The PDK used here is ASAP7 with modified .lib files: the timing, capacitance and power values were changed, while the .lef, .gds and wire RC files are unchanged. All results below are for the modified .lib, and differ from what the original PDK gives.

**src/rtl/encoder_pkg.sv**
```systemverilog
// Shared sizing, index type and the all-zero index for the 8-to-3 encoder.
package encoder_pkg;

    localparam int NUM_IN = 8;
    localparam int IDX_W  = 3;

    typedef logic [IDX_W-1:0] idx_t;

    localparam idx_t IDX_ZERO = '0;

    // Index reported when no request line is active (same code as D0).
    function automatic idx_t idx_zero();
        return IDX_ZERO;
    endfunction

endpackage : encoder_pkg

```
**src/rtl/encoder_core.sv**
```systemverilog
// Combinational priority encoder: highest active request wins, plus
// any-active and more-than-one-active qualifiers.
module encoder_core
    import encoder_pkg::*;
(
    input  logic [NUM_IN-1:0] d,
    output idx_t              idx,
    output logic              any,
    output logic              multi
);

    localparam logic [NUM_IN-1:0] ONE = {{(NUM_IN-1){1'b0}}, 1'b1};

    // Scan upward so the last (highest) set bit overwrites lower ones.
    always_comb begin
        idx = idx_zero();
        for (int k = 0; k < NUM_IN; k++) begin
            if (d[k]) begin
                idx = IDX_W'(k);
            end
        end
    end

    // Clearing the lowest set bit leaves something only if two or more were set.
    always_comb begin
        any   = |d;
        multi = |(d & (d - ONE));
    end

endmodule : encoder_core

```
**src/rtl/encoder_8x3.sv**
```systemverilog
// Registered 8-to-3 priority encoder with valid and multi-hot flags.
// Outputs come straight from flops; one cycle of latency.
module encoder_8x3
    import encoder_pkg::*;
(
    input  logic clk,
    input  logic rst_n,
    input  logic D0,
    input  logic D1,
    input  logic D2,
    input  logic D3,
    input  logic D4,
    input  logic D5,
    input  logic D6,
    input  logic D7,
    output logic A0,
    output logic A1,
    output logic A2,
    output logic valid,
    output logic multi_hot
);

    logic [NUM_IN-1:0] d_vec;
    idx_t              idx_c;
    logic              any_c;
    logic              multi_c;

    idx_t idx_d,   idx_q;
    logic valid_d, valid_q;
    logic multi_d, multi_q;

    assign d_vec = {D7, D6, D5, D4, D3, D2, D1, D0};

    encoder_core u_core (
        .d     (d_vec),
        .idx   (idx_c),
        .any   (any_c),
        .multi (multi_c)
    );

    // Next-state for the output register is the core result of this cycle.
    always_comb begin
        idx_d   = idx_c;
        valid_d = any_c;
        multi_d = multi_c;
    end

    // Output register; reset clears everything without needing a clock.
    always_ff @(posedge clk or negedge rst_n) begin
        if (!rst_n) begin
            idx_q   <= idx_zero();
            valid_q <= 1'b0;
            multi_q <= 1'b0;
        end else begin
            idx_q   <= idx_d;
            valid_q <= valid_d;
            multi_q <= multi_d;
        end
    end

    assign A0        = idx_q[0];
    assign A1        = idx_q[1];
    assign A2        = idx_q[2];
    assign valid     = valid_q;
    assign multi_hot = multi_q;

endmodule : encoder_8x3

```
**config.mk**
```make
export PLATFORM = asap7
export DESIGN_NAME = encoder_8x3
export DESIGN_NICKNAME = d
export VERILOG_FILES = /design/src/rtl/encoder_pkg.sv /design/src/rtl/encoder_core.sv /design/src/rtl/encoder_8x3.sv
export SDC_FILE = /design/constraint.sdc
export NUM_CORES = 1
export LEC_CHECK = 0
export ABC_CLOCK_PERIOD_IN_PS = 330
export BC_NLDM_LIB_FILES = /design/modified/asap7sc7p5t_AO_RVT_FF_nldm_211120.lib /design/modified/asap7sc7p5t_INVBUF_RVT_FF_nldm_220122.lib /design/modified/asap7sc7p5t_OA_RVT_FF_nldm_211120.lib /design/modified/asap7sc7p5t_SIMPLE_RVT_FF_nldm_211120.lib /design/modified/asap7sc7p5t_SEQ_RVT_FF_nldm_220123.lib
export BUFFER_PORTS_ARGS = -buffer_cell BUFx2_ASAP7_75t_R
export CAP_MARGIN = 0
export CORE_AREA = 2.5 2.5 6.6 6.8
export CORNER = BC
export CTS_CLUSTER_DIAMETER = 10
export DETAILED_ROUTE_END_ITERATION = 7
export DIE_AREA = 0 0 9.1 9.3
export GPL_TIMING_DRIVEN = 0
export PLACE_DENSITY = 0.47
export SLEW_MARGIN = 0
export SYNTH_ARGS = -nofsm -noshare
export SYNTH_HDL_FRONTEND = slang
export SYNTH_SLANG_ARGS = --single-unit
```
**constraint.sdc**
```tcl
# times in ps, capacitances in fF
create_clock -name clk -period 330 [get_ports clk]
set_input_delay 66 -clock clk [delete_from_list [all_inputs] [get_ports clk]]
set_output_delay 66 -clock clk [all_outputs]
set_load 1 [all_outputs]
```
**asap7_excerpts/config.mk**
```make
# Some lines of asap7/config.mk
# The design's config.mk overrides what is set with ?=.
export DONT_USE_CELLS          = *x1p*_ASAP7* *xp*_ASAP7*
export DONT_USE_CELLS          += SDF* ICG*
export IO_PLACER_H             ?= M4
export IO_PLACER_V             ?= M5
export MIN_ROUTING_LAYER       ?= M2
export MIN_CLK_ROUTING_LAYER   ?= M4
export MAX_ROUTING_LAYER       ?= M7
```
**asap7_excerpts/tech.lef**
```lef
# Some lines of asap7/lef/asap7_tech_1x_201209.lef
LAYER M1
  TYPE ROUTING ;
  DIRECTION VERTICAL ;
  PITCH 0.036 ;
  WIDTH 0.018 ;
END M1
LAYER M2
  TYPE ROUTING ;
  DIRECTION HORIZONTAL ;
  WIDTH 0.018 ;
  PITCH 0.045 0.036 ;
END M2
LAYER M3
  TYPE ROUTING ;
  DIRECTION VERTICAL ;
  PITCH 0.036 ;
  WIDTH 0.018 ;
END M3
LAYER M4
  TYPE ROUTING ;
  DIRECTION HORIZONTAL ;
  PITCH 0.048 ;
  WIDTH 0.024 ;
END M4
LAYER M5
  TYPE ROUTING ;
  DIRECTION VERTICAL ;
  PITCH 0.048 ;
  WIDTH 0.024 ;
END M5
LAYER M6
  TYPE ROUTING ;
  DIRECTION HORIZONTAL ;
  PITCH 0.064 ;
  WIDTH 0.032 ;
END M6
LAYER M7
  TYPE ROUTING ;
  DIRECTION VERTICAL ;
  PITCH 0.064 ;
  WIDTH 0.032 ;
  TYPE ROUTING ;
  DIRECTION VERTICAL ;
END M7
# Some lines of asap7/lef/asap7sc7p5t_28_R_1x_220121a.lef
SITE asap7sc7p5t
  CLASS CORE ;
  SIZE 0.054 BY 0.270 ;
END asap7sc7p5t
```
**asap7_excerpts/setRC.tcl**
```tcl
# Some lines of asap7/setRC.tcl
# Resistance in kohm and capacitance in fF, per um of wire. Final timing uses extracted values instead.
set_layer_rc -layer M2 -resistance 4.62311E-02 -capacitance 1.84542E-01
set_layer_rc -layer M3 -resistance 3.63251E-02 -capacitance 1.53955E-01
set_layer_rc -layer M4 -resistance 2.03083E-02 -capacitance 1.89434E-01
set_layer_rc -layer M5 -resistance 1.93005E-02 -capacitance 1.71593E-01
set_layer_rc -layer M6 -resistance 1.18619E-02 -capacitance 1.76146E-01
set_layer_rc -layer M7 -resistance 1.25311E-02 -capacitance 1.47030E-01
set_wire_rc -signal -resistance 3.23151E-02 -capacitance 1.73323E-01
set_wire_rc -clock -resistance 5.13971E-02 -capacitance 1.44549E-01
```
**asap7_excerpts/modified/cells.lib**
```liberty
/* Modified .lib (not the original ASAP7 values) */
/* An excerpt, not the whole library; the values are the modified ones that the flow read. It holds,
   for a selection of cell families, the type with the most instances after synthesis of the first
   run. It also covers part of the worst setup path after layout of the first run. Delay tables are
   given for some arcs of that path, cut to the rows and columns near its slews and loads. Further
   tables are examples, with their first few index points only. Units and nominal conditions, the
   same in each file, are given once. Other cells, attributes and tables are omitted. */
/* /design/modified/asap7sc7p5t_AO_RVT_FF_nldm_211120.lib (modified) */
library (asap7sc7p5t_AO_RVT_FF_nldm_211120) {
  delay_model : table_lookup;
  capacitive_load_unit (1,ff);
  leakage_power_unit : "1pW";
  time_unit : "1ps";
  voltage_unit : "1V";
  nom_voltage : 0.77;
  lu_table_template (delay_template_7x7_x1) {
    variable_1 : input_net_transition;
    variable_2 : total_output_net_capacitance;
  }
  cell (AO21x1_ASAP7_75t_R) {
    area : 0.08748;
    leakage_power () {
      value : 40.1874;
    }
    pin (Y) {
      direction : output;
      function : "(A1 * A2) + (B)";
      timing () {
        related_pin : "A1";
        timing_sense : positive_unate;
        timing_type : combinational;
        cell_rise (delay_template_7x7_x1) {
          index_1 ("5, 10");
          index_2 ("0.72, 1.44, 2.88");
          values ( \
            "15.1358, 17.928, 22.9293", \
            "16.2135, 19.0103, 24.0049" \
          );
        }
      }
    }
    pin (A1) {
      direction : input;
      capacitance : 0.632408;
      rise_capacitance : 0.632408;
      fall_capacitance : 0.623829;
    }
    pin (A2) {
      direction : input;
      capacitance : 0.646856;
      rise_capacitance : 0.646856;
      fall_capacitance : 0.646681;
    }
    pin (B) {
      direction : input;
      capacitance : 0.647152;
      rise_capacitance : 0.639354;
      fall_capacitance : 0.647152;
    }
  }
}
/* /design/modified/asap7sc7p5t_INVBUF_RVT_FF_nldm_220122.lib (modified) */
library (asap7sc7p5t_INVBUF_RVT_FF_nldm_211120) {
  lu_table_template (delay_template_7x7_x1) {
    variable_1 : input_net_transition;
    variable_2 : total_output_net_capacitance;
  }
  power_lut_template (power_template_7x7_x1) {
    variable_1 : input_transition_time;
    variable_2 : total_output_net_capacitance;
  }
  cell (BUFx2_ASAP7_75t_R) {
    area : 0.0729;
    pin (Y) {
      direction : output;
      function : "A";
      timing () {
        related_pin : "A";
        timing_sense : positive_unate;
        timing_type : combinational;
        cell_rise (delay_template_7x7_x1) {
          index_1 ("5, 10");
          index_2 ("1.44, 2.88");
          values ( \
            "18.9928, 22.4158", \
            "21.275, 24.6892" \
          );
        }
      }
    }
    pin (A) {
      direction : input;
      capacitance : 0.496256;
      rise_capacitance : 0.496256;
      fall_capacitance : 0.495967;
    }
  }
  cell (INVx1_ASAP7_75t_R) {
    area : 0.04374;
    leakage_power () {
      value : 18.2651;
    }
    pin (Y) {
      direction : output;
      function : "!A";
      timing () {
        related_pin : "A";
        timing_sense : negative_unate;
        timing_type : combinational;
        cell_rise (delay_template_7x7_x1) {
          index_1 ("5, 10, 20");
          index_2 ("0.72, 1.44");
          values ( \
            "5.09658, 7.03448", \
            "6.54694, 8.68469", \
            "8.59948, 11.4391" \
          );
        }
      }
      internal_power () {
        related_pin : "A";
        rise_power (power_template_7x7_x1) {
          index_1 ("5, 10, 20");
          index_2 ("0.72, 1.44, 2.88");
          values ( \
            "0.187337, 0.19294, 0.197537", \
            "0.180373, 0.183745, 0.187158", \
            "0.182806, 0.184123, 0.185222" \
          );
        }
      }
    }
    pin (A) {
      direction : input;
      capacitance : 0.738413;
      rise_capacitance : 0.738372;
      fall_capacitance : 0.738413;
    }
  }
}
/* /design/modified/asap7sc7p5t_OA_RVT_FF_nldm_211120.lib (modified) */
library (asap7sc7p5t_OA_RVT_FF_nldm_211120) {
  lu_table_template (delay_template_7x7_x1) {
    variable_1 : input_net_transition;
    variable_2 : total_output_net_capacitance;
  }
  cell (OA211x2_ASAP7_75t_R) {
    area : 0.11664;
    leakage_power () {
      value : 42.8493;
    }
    pin (Y) {
      direction : output;
      function : "(A1 * B * C) + (A2 * B * C)";
      timing () {
        related_pin : "A1";
        timing_sense : positive_unate;
        timing_type : combinational;
        cell_rise (delay_template_7x7_x1) {
          index_1 ("5, 10, 20");
          index_2 ("1.44, 2.88, 5.76");
          values ( \
            "24.3923, 28.0268, 34.0296", \
            "26.1812, 29.695, 35.7267", \
            "29.6252, 33.2244, 39.2334" \
          );
        }
      }
    }
    pin (A1) {
      direction : input;
      capacitance : 0.503284;
      rise_capacitance : 0.499074;
      fall_capacitance : 0.503284;
    }
    pin (A2) {
      direction : input;
      capacitance : 0.53049;
      rise_capacitance : 0.530162;
      fall_capacitance : 0.53049;
    }
    pin (B) {
      direction : input;
      capacitance : 0.406426;
      rise_capacitance : 0.406426;
      fall_capacitance : 0.400171;
    }
    pin (C) {
      direction : input;
      capacitance : 0.415953;
      rise_capacitance : 0.415953;
      fall_capacitance : 0.408402;
    }
  }
}
/* /design/modified/asap7sc7p5t_SIMPLE_RVT_FF_nldm_211120.lib (modified) */
library (asap7sc7p5t_SIMPLE_RVT_FF_nldm_250407) {
  lu_table_template (delay_template_7x7) {
    variable_1 : input_net_transition;
    variable_2 : total_output_net_capacitance;
  }
  power_lut_template (power_template_7x7) {
    variable_1 : input_transition_time;
    variable_2 : total_output_net_capacitance;
  }
  cell (MAJx2_ASAP7_75t_R) {
    area : 0.13122;
    cell_leakage_power : 54.277;
    leakage_power () {
      value : 54.277;
    }
    pin (Y) {
      direction : output;
      function : "(A * B) + (A * C) + (B * C)";
      timing () {
        related_pin : "A";
        timing_sense : positive_unate;
        timing_type : combinational;
        cell_rise (delay_template_7x7) {
          index_1 ("5, 10");
          index_2 ("1.44, 2.88");
          values ( \
            "26.6258, 30.7452", \
            "28.9399, 33.0529" \
          );
        }
      }
    }
    pin (A) {
      direction : input;
      capacitance : 0.660089;
      rise_capacitance : 0.660089;
      fall_capacitance : 0.659783;
    }
    pin (B) {
      direction : input;
      capacitance : 1.2507;
      rise_capacitance : 1.23965;
      fall_capacitance : 1.2507;
    }
    pin (C) {
      direction : input;
      capacitance : 1.07706;
      rise_capacitance : 1.07451;
      fall_capacitance : 1.07706;
    }
  }
  cell (OR3x1_ASAP7_75t_R) {
    area : 0.08748;
    cell_leakage_power : 30.5788;
    leakage_power () {
      value : 30.5788;
    }
    pin (Y) {
      direction : output;
      function : "(A) + (B) + (C)";
      timing () {
        related_pin : "A";
        timing_sense : positive_unate;
        timing_type : combinational;
        cell_rise (delay_template_7x7) {
          index_1 ("5, 10, 20");
          index_2 ("0.72, 1.44, 2.88");
          values ( \
            "12.5818, 15.2033, 20.1169", \
            "14.3542, 16.979, 21.9021", \
            "16.7751, 19.4378, 24.4282" \
          );
        }
      }
      internal_power () {
        related_pin : "C";
        rise_power (power_template_7x7) {
          index_1 ("5, 10, 20");
          index_2 ("0.72, 1.44");
          values ( \
            "0.481185, 0.496932", \
            "0.469206, 0.481728", \
            "0.45797, 0.469167" \
          );
        }
      }
    }
    pin (A) {
      direction : input;
      capacitance : 0.653695;
      rise_capacitance : 0.653695;
      fall_capacitance : 0.652467;
    }
    pin (B) {
      direction : input;
      capacitance : 0.613187;
      rise_capacitance : 0.60146;
      fall_capacitance : 0.613187;
    }
    pin (C) {
      direction : input;
      capacitance : 0.646268;
      rise_capacitance : 0.633163;
      fall_capacitance : 0.646268;
    }
  }
  cell (TIEHIx1_ASAP7_75t_R) {
    area : 0.04374;
    cell_leakage_power : 0.501611;
    leakage_power () {
      value : 0.501611;
    }
    pin (H) {
      direction : output;
      function : "1";
    }
  }
}
/* /design/modified/asap7sc7p5t_SEQ_RVT_FF_nldm_220123.lib (modified) */
library (asap7sc7p5t_SEQ_RVT_FF_nldm_220123) {
  lu_table_template (delay_template_7x7) {
    variable_1 : input_net_transition;
    variable_2 : total_output_net_capacitance;
  }
  power_lut_template (passive_power_template_7x1) {
    variable_1 : input_transition_time;
  }
  cell (DFFASRHQNx1_ASAP7_75t_R) {
    area : 0.37908;
    leakage_power () {
      value : 93.4288;
    }
    pin (QN) {
      direction : output;
      function : "IQN";
      timing () {
        related_pin : "CLK";
        timing_sense : non_unate;
        timing_type : rising_edge;
        cell_fall (delay_template_7x7) {
          index_1 ("5, 10, 20, 40");
          index_2 ("0.72, 1.44, 2.88");
          values ( \
            "50.0357, 55.4038, 64.0565", \
            "52.1348, 57.5097, 66.1635", \
            "55.9738, 61.3402, 70.0058", \
            "61.6595, 67.0214, 75.6743" \
          );
        }
      }
    }
    pin (CLK) {
      direction : input;
      capacitance : 0.488057;
      rise_capacitance : 0.488057;
      fall_capacitance : 0.487869;
      internal_power () {
        when : "(!D * !RESETN * !SETN * !QN)";
        rise_power (passive_power_template_7x1) {
          index_1 ("5, 10");
          values ( \
            "0.485025, 0.478007" \
          );
        }
      }
    }
    pin (D) {
      direction : input;
      capacitance : 0.604726;
      rise_capacitance : 0.604726;
      fall_capacitance : 0.601896;
    }
    pin (RESETN) {
      direction : input;
      capacitance : 0.778822;
      rise_capacitance : 0.778822;
      fall_capacitance : 0.776294;
    }
    pin (SETN) {
      direction : input;
      capacitance : 1.12953;
      rise_capacitance : 1.12725;
      fall_capacitance : 1.12953;
    }
    ff (IQN,IQNN) {
      clear : "!SETN";
      clocked_on : "CLK";
      next_state : "!D";
      preset : "!RESETN";
    }
  }
}
```
Results with the modified .lib:
-- Cells and area after synthesis of the first run, for the excerpt's cell types
- cells by type (cell type ; count ; area (µm²)):
    INVx1 ; 10 ; 0.437
    DFFASRHQNx1 ; 5 ; 1.895
    OR3x1 ; 5 ; 0.437
    AO21x1 ; 4 ; 0.350
    MAJx2 ; 1 ; 0.131
    OA211x2 ; 1 ; 0.117
    TIEHIx1 ; 1 ; 0.044
    types not in the excerpt (5) ; 6 ; 0.685
    total ; 33 ; 4.097

-- Worst setup path after layout of the first run, arc by arc
With extracted wires. A load is pins plus wire; the timer also models wire resistance, so a delay can differ from the table's value at that load.
- path kind: flip-flop to output port
- launch clock arrival: 38.8 ps
- arcs (cell type ; arc ; transitions ; input wire delay (ps) ; input transition (ps) ; fanout ; load capacitance (fF) ; cell delay (ps)):
    DFFASRHQNx1 ; CLK -> QN ; rise -> fall ; 0.0 ; 12.3 ; 1 ; 0.78 ; 53.4
    INVx1 ; A -> Y ; fall -> rise ; 0.1 ; 19.9 ; 1 ; 0.51 ; 7.7
    BUFx2 ; A -> Y ; rise -> rise ; 0.0 ; 8.7 ; 1 ; 1.30 ; 20.3
- arrival time: 120.5 ps
- required time: 264.0 ps
- setup slack: 143.5 ps

Results with the modified .lib:
==> results of run 1 <==
## placed cells by master (no fill, tap or decap)
cell and n:
OR3x1 5, OR2x2 2, DFFASRHQNx1 5, AO21x1 4, OR4x1 1, INVx1 10
OA211x2 1, MAJx2 1, AOI211x1 1, AO32x1 1, TIEHIx1 5, OR5x1 1
BUFx2 18
## state kept, by name (all words and copies together), names as in the netlist
signal,count
idx_q,3
multi_hot,1
valid,1
## stage by stage
step / setup slack (ps) / power [W]
global route: 139 / 0.0000682
CTS: 142 / 0.0000671
detailed placement: 128 / 0.0000424
floorplan: 159 / 0.0000363
finish: 143 / 0.0000665
global placement: 129 / 0.0000424
## logic make-up after synthesis
group	after synthesis	share of synthesized area (%)
flops	5	46.3
fa+ha+maj	1	3.20
compound gates	7	18.5
simple gates	9	20.3
buf+inv	10	10.7
other cells	1	1.07
## layer usage
metal,up-vias,global-route usage [%]
M7,-,0
M6,0,0
M5,0,1.67
M4,7,1.39
M3,17,2.22
M2,155,2.13
M1,148,-
## cell type report
class	count	area (sq um)
Fill cell	108	9.94
Tap cell	30	0.875
Multi-Input combinational cell	17	1.72
Timing Repair Buffer	14	1.02
Tie cell	5	0.219
Inverter	10	0.437
Clock buffer	4	0.292
Sequential cell	5	1.90
## power groups by stage
stage | Sequential (W) | Clock [W] | Combinational [W]
3_3_place_gp | 0.0000307 | 0 | 0.0000117
5_1_grt | 0.0000301 | 0.0000259 | 0.0000123
4_1_cts | 0.0000301 | 0.0000254 | 0.0000117
3_5_place_dp | 0.0000307 | 0 | 0.0000117
6_report | 0.0000301 | 0.0000249 | 0.0000115
2_1_floorplan | 0.0000307 | 0 | 0.00000554
## worst max-delay path, stage by stage (launching register included)
cell,delay (ps)
DFFASRHQNx1,53
INVx1,8
BUFx2,20
## cell usage after synthesis
| cell | number |
|---|---|
| INVx1 | 10 |
| DFFASRHQNx1 | 5 |
| OR3x1 | 5 |
| AO21x1 | 4 |
| OR2x2 | 2 |
| AO32x1 | 1 |
| AOI211x1 | 1 |
| MAJx2 | 1 |
| OA211x2 | 1 |
| OR4x1 | 1 |
| OR5x1 | 1 |
| TIEHIx1 | 1 |
## final timing paths
kind                       endpoint  cells past startpoint  slack, ps     start
max                              A2                      2        143  idx_q[2]
min                           valid                      1         18     rst_n
max in group asynchronous  idx_q[0]                      1        298     rst_n
min in group clk           idx_q[0]                      2         51        D7
==> results.yml, run 1 <==
timing:
  max_freq_ghz: 5.36
  worstMarginPinSlew_ps: 24.5
  slew_viol_final: 0
  fin_crit_ps: 187
  holdWs_ps: 17.9
  post-route-period-util_pct: 56.5
  hold_viol_final: 0
  setup_viol: 0
  grt_setup_unrepaired: "no"
  relSlewSlack_pct: 92.3
  fin_setup_tns_ps: 0
power_and_ir_drop:
  p_sw_w: 0.0000140
  irDropWorstVdd_v: 0.00173
  internal-power_w: 0.0000525
  seq_power_share_pct: 45.2
  p_clk_share_pct: 37.5
  pwr-share-comb_pct: 17.3
  swShare_pct: 21.0
  p_leak_nw: 1.49
  power.density_nw_per_um2: 10300
critical_path:
  required_ps: 264
  start_kind: "flip-flop"
  worstPathMaxFanout: 1
  end_kind: "output pin"
  crit_arrival_ps: 121
  critPathKind: "reg -> out"
grt:
  grt_use_total_pct: 1.46
  grt_pass1_wl_microns: 145
  grt_overflow_total: 0
  grt_max_degree: 7
  grt_pass1_vias: 334
final_layout:
  final_util_pct: 39.4
  finalNonFillerCells: 85
  nNetsFinal: 66
  area.growth.synth_to_final_pct: 57.7
  drive_gt1_share_pct: 40.0
  final_cell_area_sq_um: 6.46
  n_antenna_cell: 0
drt:
  wl_per_cell_microns: 1.09
  via_count: 327
  wirelength_microns: 93
  ant_nets: 0
  drc: 0
  drtIter0Drc: 6
  wl_m3_microns: 32
  wl_m4_microns: 22
  via_per_inst: 3.85
  drt-m2-wl_microns: 31
  highest_layer: "M5"
  drtPass1Iterations: 2
synth:
  synth_seq_cells: 5
  syn_avg_cell_area_sq_um: 0.124
  synthTopCellsByArea: "DFFASRHQNx1, INVx1, OR3x1"
  yosys.area.top_type: "DFFASRHQNx1"
  syn_area_sq_um: 4.10
  yosysSeqAreaShare_pct: 46.3
  ys_types: 12
  yosys_warnings: 1
  syn-instance-count: 33
  netlist.area_leader.share_pct: 46.3
clocking:
  cts_made_buffers: 3
  clock_path_buffers: 2
  post-cts-setup-buffers: 0
  cts_root_buf: "BUFx2"
  cts-resized-gates: 0
  htreeDepth: 1
  clk_pin_slew_worst_paths_ps: 12
  clock-sinks: 5
  cts_tree: "done"
  ctsHoldBuffers: 0
placement:
  place_congestion: 0.463
  dp_hpwl_microns: 86.2
  dp.cells: 81
  placed_area_sq_um: 6.17
  port_buffers: 14
floorplan:
  die-area_sq_um: 84.6
  coreArea_sq_um: 16.4
  rows: 15
  start_util_pct: 25.0
  die_w_microns: 9.10
  num_io_pins: 15
  die_h_microns: 9.30
run_status:
  outcome: "finished, final reports clean"
job:
  maxCapViolations: 0
hold_path:
  hp-class: "in -> async"
Power figures use the tool's default switching activity.
==> run 2, diff against run 1 <==
--- a/config.mk
+++ b/config.mk
@@ -5,7 +5,7 @@
 export SDC_FILE = /design/constraint.sdc
 export NUM_CORES = 1
 export LEC_CHECK = 0
-export ABC_CLOCK_PERIOD_IN_PS = 330
+export ABC_CLOCK_PERIOD_IN_PS = 175
 export BC_NLDM_LIB_FILES = /design/modified/asap7sc7p5t_AO_RVT_FF_nldm_211120.lib /design/modified/asap7sc7p5t_INVBUF_RVT_FF_nldm_220122.lib /design/modified/asap7sc7p5t_OA_RVT_FF_nldm_211120.lib /design/modified/asap7sc7p5t_SIMPLE_RVT_FF_nldm_211120.lib /design/modified/asap7sc7p5t_SEQ_RVT_FF_nldm_220123.lib
 export BUFFER_PORTS_ARGS = -buffer_cell BUFx2_ASAP7_75t_R
 export CAP_MARGIN = 0
==> constraint.sdc (replaced) <==
# times in ps, capacitances in fF
create_clock -name clk -period 175 [get_ports clk]
set_input_delay 35 -clock clk [delete_from_list [all_inputs] [get_ports clk]]
set_output_delay 35 -clock clk [all_outputs]
set_load 1 [all_outputs]
Results with the modified .lib:
==> results.yml, run 2 (same netlist as run 1, synthesis figures left out) <==
run_status:
  outcome: "finished, final reports clean"
clocking:
  ctsHoldBuffers: 1
  cts_root_buf: "BUFx2"
  post-cts-setup-buffers: 0
  cts_tree: "done"
  cts-resized-gates: 0
  clk_pin_slew_worst_paths_ps: 12
  cts_made_buffers: 3
  clock-sinks: 5
  clock_path_buffers: 2
  htreeDepth: 1
critical_path:
  worstPathMaxFanout: 1
  crit_path_cell_trace: "INVx1 -> BUFx2"
  start_kind: "flip-flop"
  critPathKind: "reg -> out"
  crit_path_top_delay_cell: "DFFASRHQNx1"
  required_ps: 140
  crit_family: "flip-flops"
  end_kind: "output pin"
  max_stage_delay_ps: 53
  cp.buffers_inverters: 2
  crit_arrival_ps: 121
final_layout:
  area.growth.synth_to_final_pct: 59.4
  n_antenna_cell: 0
  largest_register: "idx_q"
  fillerInstances: 107
  largest_reg_flops: 3
  final_common_cell: "BUFx2"
  drive_gt1_share_pct: 41.1
  layout_common_cells: "BUFx2, INVx1, OR3x1, DFFASRHQNx1, TIEHIx1"
  final_cell_area_sq_um: 6.53
  nNetsFinal: 67
grt:
  grt_pass1_wl_microns: 148
  grt_max_degree: 7
  grt_pass1_vias: 340
  grt_overflow_total: 0
  grt_use_total_pct: 1.48
floorplan:
  start_util_pct: 25.0
  die-area_sq_um: 84.6
  rows: 15
  die_h_microns: 9.30
  num_io_pins: 15
  coreArea_sq_um: 16.4
  die_w_microns: 9.10
drt:
  wl_per_cell_microns: 1.09
  drc: 0
  drtPass1Iterations: 2
  ant_nets: 0
  drtIter0Drc: 1
  wirelength_microns: 94
  via_per_inst: 3.85
  via_count: 331
power_and_ir_drop:
  p_leak_nw: 1.52
  power.density_nw_per_um2: 19300
  irDropWorstVdd_v: 0.00327
placement:
  place_congestion: 0.463
  placed_area_sq_um: 6.17
  port_buffers: 14
  dp_hpwl_microns: 86.2
hold_path:
  hp-class: "in -> async"
timing:
  slew_viol_final: 0
  hold_viol_final: 0
  fin_crit_ps: 156
  relSlewSlack_pct: 92.3
  grt_setup_unrepaired: "no"
  post-route-period-util_pct: 88.9
  setup_viol: 0
  fin_setup_tns_ps: 0
  max_freq_ghz: 6.43
  worstMarginPinSlew_ps: 24.5
job:
  maxCapViolations: 0
==> run 2: cell count changes in the layout (fill, tap and decap cells not counted), sizes merged <==
cell and delta:
BUF +1
==> run 2: worst max-delay path by stage <==
stage                    from   endpoint  slack, ps  cells after the start
CTS                 multi_hot  multi_hot         18                      2
detailed placement         D3  multi_hot          4                      5
finish               idx_q[2]         A2         19                      2
global placement           D5  multi_hot          5                      4
global route        multi_hot  multi_hot         15                      2
floorplan                  D0  multi_hot         35                      3
==> run 2: report_power, final <==
part	leakage [nW]	switching, W	internal [W]
registers	0.314	0.000000436	0.0000563
clock network	0.0905	0.0000159	0.0000311
logic	1.11	0.0000102	0.0000121
==> run 2: final cells by class <==
cell class,instances,area [sq um],share of cell area [%]
clock buffers,4,0.292,4.46
inverters,10,0.437,6.70
multi-input cells,17,1.72,26.3
flip-flops and latches,5,1.90,29.0
well taps,30,0.875,13.4
tie cells,5,0.219,3.35
repair buffers,15,1.09,16.7
==> run 2: per-layer routing <==
layer | share of wire [%] | vias to the layer above | global-route usage, % | wire length [microns]
M4 | 22 | 7 | 1.29 | 21
M1 | - | 150 | - | -
M6 | 0 | 0 | 0 | 0
M2 | 34 | 157 | 2.26 | 32
M5 | 6.4 | 0 | 1.67 | 6
M3 | 35 | 17 | 2.29 | 33
M7 | 0 | - | 0 | 0
==> run 2: per-stage QoR <==
stage                     hold slack [ps]  total power [W]  util (%)  worst slack [ps]  std cells
after floorplan                      11.8        0.0000684         -              35.2         37
final                                4.58         0.000126      39.8              19.4         86
after detailed placement             39.2        0.0000800      37.6              4.37         81
after CTS                            4.08         0.000127      39.8              17.6         86
after global placement               39.2        0.0000799      37.6              4.88         81
after global routing                 4.88         0.000129      39.8              15.2         86
==> run 3, diff against run 2 <==
--- a/config.mk
+++ b/config.mk
@@ -5,6 +5,7 @@
 export SDC_FILE = /design/constraint.sdc
 export NUM_CORES = 1
 export LEC_CHECK = 0
+export ABC_AREA = 1
 export ABC_CLOCK_PERIOD_IN_PS = 175
 export BC_NLDM_LIB_FILES = /design/modified/asap7sc7p5t_AO_RVT_FF_nldm_211120.lib /design/modified/asap7sc7p5t_INVBUF_RVT_FF_nldm_220122.lib /design/modified/asap7sc7p5t_OA_RVT_FF_nldm_211120.lib /design/modified/asap7sc7p5t_SIMPLE_RVT_FF_nldm_211120.lib /design/modified/asap7sc7p5t_SEQ_RVT_FF_nldm_220123.lib
 export BUFFER_PORTS_ARGS = -buffer_cell BUFx2_ASAP7_75t_R
@@ -12,10 +13,11 @@
 export CORE_AREA = 2.5 2.5 6.6 6.8
 export CORNER = BC
 export CTS_CLUSTER_DIAMETER = 10
+export CTS_CLUSTER_SIZE = 16
 export DETAILED_ROUTE_END_ITERATION = 7
 export DIE_AREA = 0 0 9.1 9.3
 export GPL_TIMING_DRIVEN = 0
-export PLACE_DENSITY = 0.47
+export PLACE_DENSITY = 0.53
 export SLEW_MARGIN = 0
 export SYNTH_ARGS = -nofsm -noshare
 export SYNTH_HDL_FRONTEND = slang
Results with the modified .lib:
==> results.yml, run 3 <==
drt:
  wirelength_microns: 85
  drtIter0Drc: 2
  via_count: 327
  via_per_inst: 3.55
  wl_m4_microns: 16
  ant_nets: 0
  drc: 0
  drtPass1Iterations: 3
  wl_per_cell_microns: 0.924
  wl_m3_microns: 28
  drt-m2-wl_microns: 28
final_layout:
  area.growth.synth_to_final_pct: 49.0
  final_common_cell: "BUFx2"
  nNetsFinal: 73
  drive_gt1_share_pct: 38.7
  n_antenna_cell: 0
  layout_common_cells: "BUFx2, INVx1, NAND2x1"
  largest_reg_flops: 3
  largest_register: "idx_q"
placement:
  port_buffers: 14
  place_congestion: 0.447
  dp_hpwl_microns: 84.6
synth:
  ys_types: 11
  yosys.area.top_type: "DFFASRHQNx1"
  syn-instance-count: 39
  yosys_warnings: 1
  syn_avg_cell_area_sq_um: 0.127
  yosysSeqAreaShare_pct: 38.1
  syn_area_sq_um: 4.97
  synth_most_common_cell: "INVx1"
  async_reset_ff_share_pct: 100
  netlist.area_leader.share_pct: 38.1
  synthTopCellsByCount: "INVx1, NAND2x1, DFFASRHQNx1"
  synthTopCellsByArea: "DFFASRHQNx1, NAND2x1, OR2x6"
  synthFlopType: "DFFASRHQNx1"
  synth_seq_cells: 5
clocking:
  htreeDepth: 1
  cts-resized-gates: 0
  clk_pin_slew_worst_paths_ps: 12
  clock_path_buffers: 2
  post-cts-setup-buffers: 0
  cts_tree: "done"
  cts_root_buf: "BUFx2"
  clock-sinks: 5
  ctsHoldBuffers: 1
  cts_made_buffers: 3
timing:
  fin_setup_tns_ps: 0
  setup_viol: 0
  max_freq_ghz: 6.42
  hold_viol_final: 0
  relSlewSlack_pct: 90.6
  slew_viol_final: 0
  grt_setup_unrepaired: "no"
  fin_crit_ps: 156
  post-route-period-util_pct: 89.1
  worstMarginPinSlew_ps: 30.1
power_and_ir_drop:
  p_clk_share_pct: 35.4
  p_leak_nw: 2.12
  report.power.total_w: 0.000132
  internal-power_w: 0.000102
  power.density_nw_per_um2: 17900
  swShare_pct: 23.0
  seq_power_share_pct: 42.7
  pwr-share-comb_pct: 21.9
  p_sw_w: 0.0000304
  irDropWorstVdd_v: 0.00325
critical_path:
  crit_path_cell_trace: "INVx1 -> BUFx2"
  crit_arrival_ps: 121
  required_ps: 140
  worstPathMaxFanout: 1
  critPathKind: "reg -> out"
  start_kind: "flip-flop"
  end_kind: "output pin"
  crit_path_top_delay_cell: "DFFASRHQNx1"
  max_stage_delay_ps: 54
floorplan:
  die-area_sq_um: 84.6
  coreArea_sq_um: 16.4
  num_io_pins: 15
  start_util_pct: 30.3
  die_h_microns: 9.30
  die_w_microns: 9.10
  rows: 15
grt:
  grt_pass1_wl_microns: 137
  grt_pass1_vias: 350
  grt_max_degree: 6
  grt_use_total_pct: 1.40
  grt_overflow_total: 0
run_status:
  outcome: "finished, final reports clean"
job:
  maxCapViolations: 0
hold_path:
  hp-class: "in -> async"
==> run 3: cell types whose count changed after synthesis, moves of 3 or more <==
cell | previous run | this run
OR3x1 | 5 | 0
AO21x1 | 4 | 1
NAND2x1 | 0 | 9
OR2x6 | 0 | 4
OAI21x1 | 0 | 3
==> run 3: per-layer routing <==
layer	vias to the layer above	part of all wire (%)	GRT usage (%)
M7	-	0	0
M6	0	0	0
M3	17	33	2.00
M1	152	-	-
M5	0	14	2.20
M2	152	33	2.17
M4	6	19	0.744
==> run 3: power groups by stage <==
stage | combinational, W | sequential (W) | clock [W]
final | 0.0000289 | 0.0000565 | 0.0000469
after floorplan | 0.0000178 | 0.0000577 | 0
after global routing | 0.0000306 | 0.0000565 | 0.0000495
after CTS | 0.0000294 | 0.0000565 | 0.0000477
after global placement | 0.0000288 | 0.0000577 | 0
after detailed placement | 0.0000289 | 0.0000578 | 0
==> run 3: final cells by class <==
class	instances	area, sq um
fill	104	9.00
multi-input combinational	22	2.55
sequential	5	1.90
timing repair buffer	15	1.09
tap	30	0.875
inverter	11	0.481
clock buffer	4	0.292
tie	5	0.219
==> run 3: worst paths after layout <==
check	start	to	slack, ps	depth (start not counted)
min in group clk	D6	idx_q[0]	8	2
worst max-delay path	idx_q[1]	A1	19	2
max in group asynchronous	rst_n	idx_q[1]	155	2
worst min-delay path	rst_n	idx_q[2]	5	2
==> run 3: cells by family (layout without fill, tap and decap cells) <==
kind of cell	Yosys count	count (layout)	share of synthesized area, %
and+or+nand+nor	16	16	37.8
buffers and inverters	11	30	9.68
AOI/OAI and AO/OA	6	6	13.5
DFF	5	5	38.1
other	1	5	0.880
==> run 3: through the flow <==
stage / instances / hold WS, ps / instance area (sq um) / util [%] / worst slack [ps]
3_5_place_dp: 87 / 39.4 / 7.04 / 42.9 / 25.0
6_report: 92 / 4.71 / 7.41 / 45.2 / 19.1
5_1_grt: 92 / 4.76 / 7.41 / 45.2 / 13.9
3_3_place_gp: 87 / 39.2 / 7.04 / 42.9 / 25.5
2_1_floorplan: 43 / 11.8 / 5.15 / - / 60.3
4_1_cts: 92 / 4.45 / 7.41 / 45.2 / 17.0
==> run 3: critical path: cells and delay by family, from the launching register on <==
| kind | cells | cell delay [ps] |
|---|---|---|
| flops | 1 | 54 |
| buf+inv | 2 | 28 |
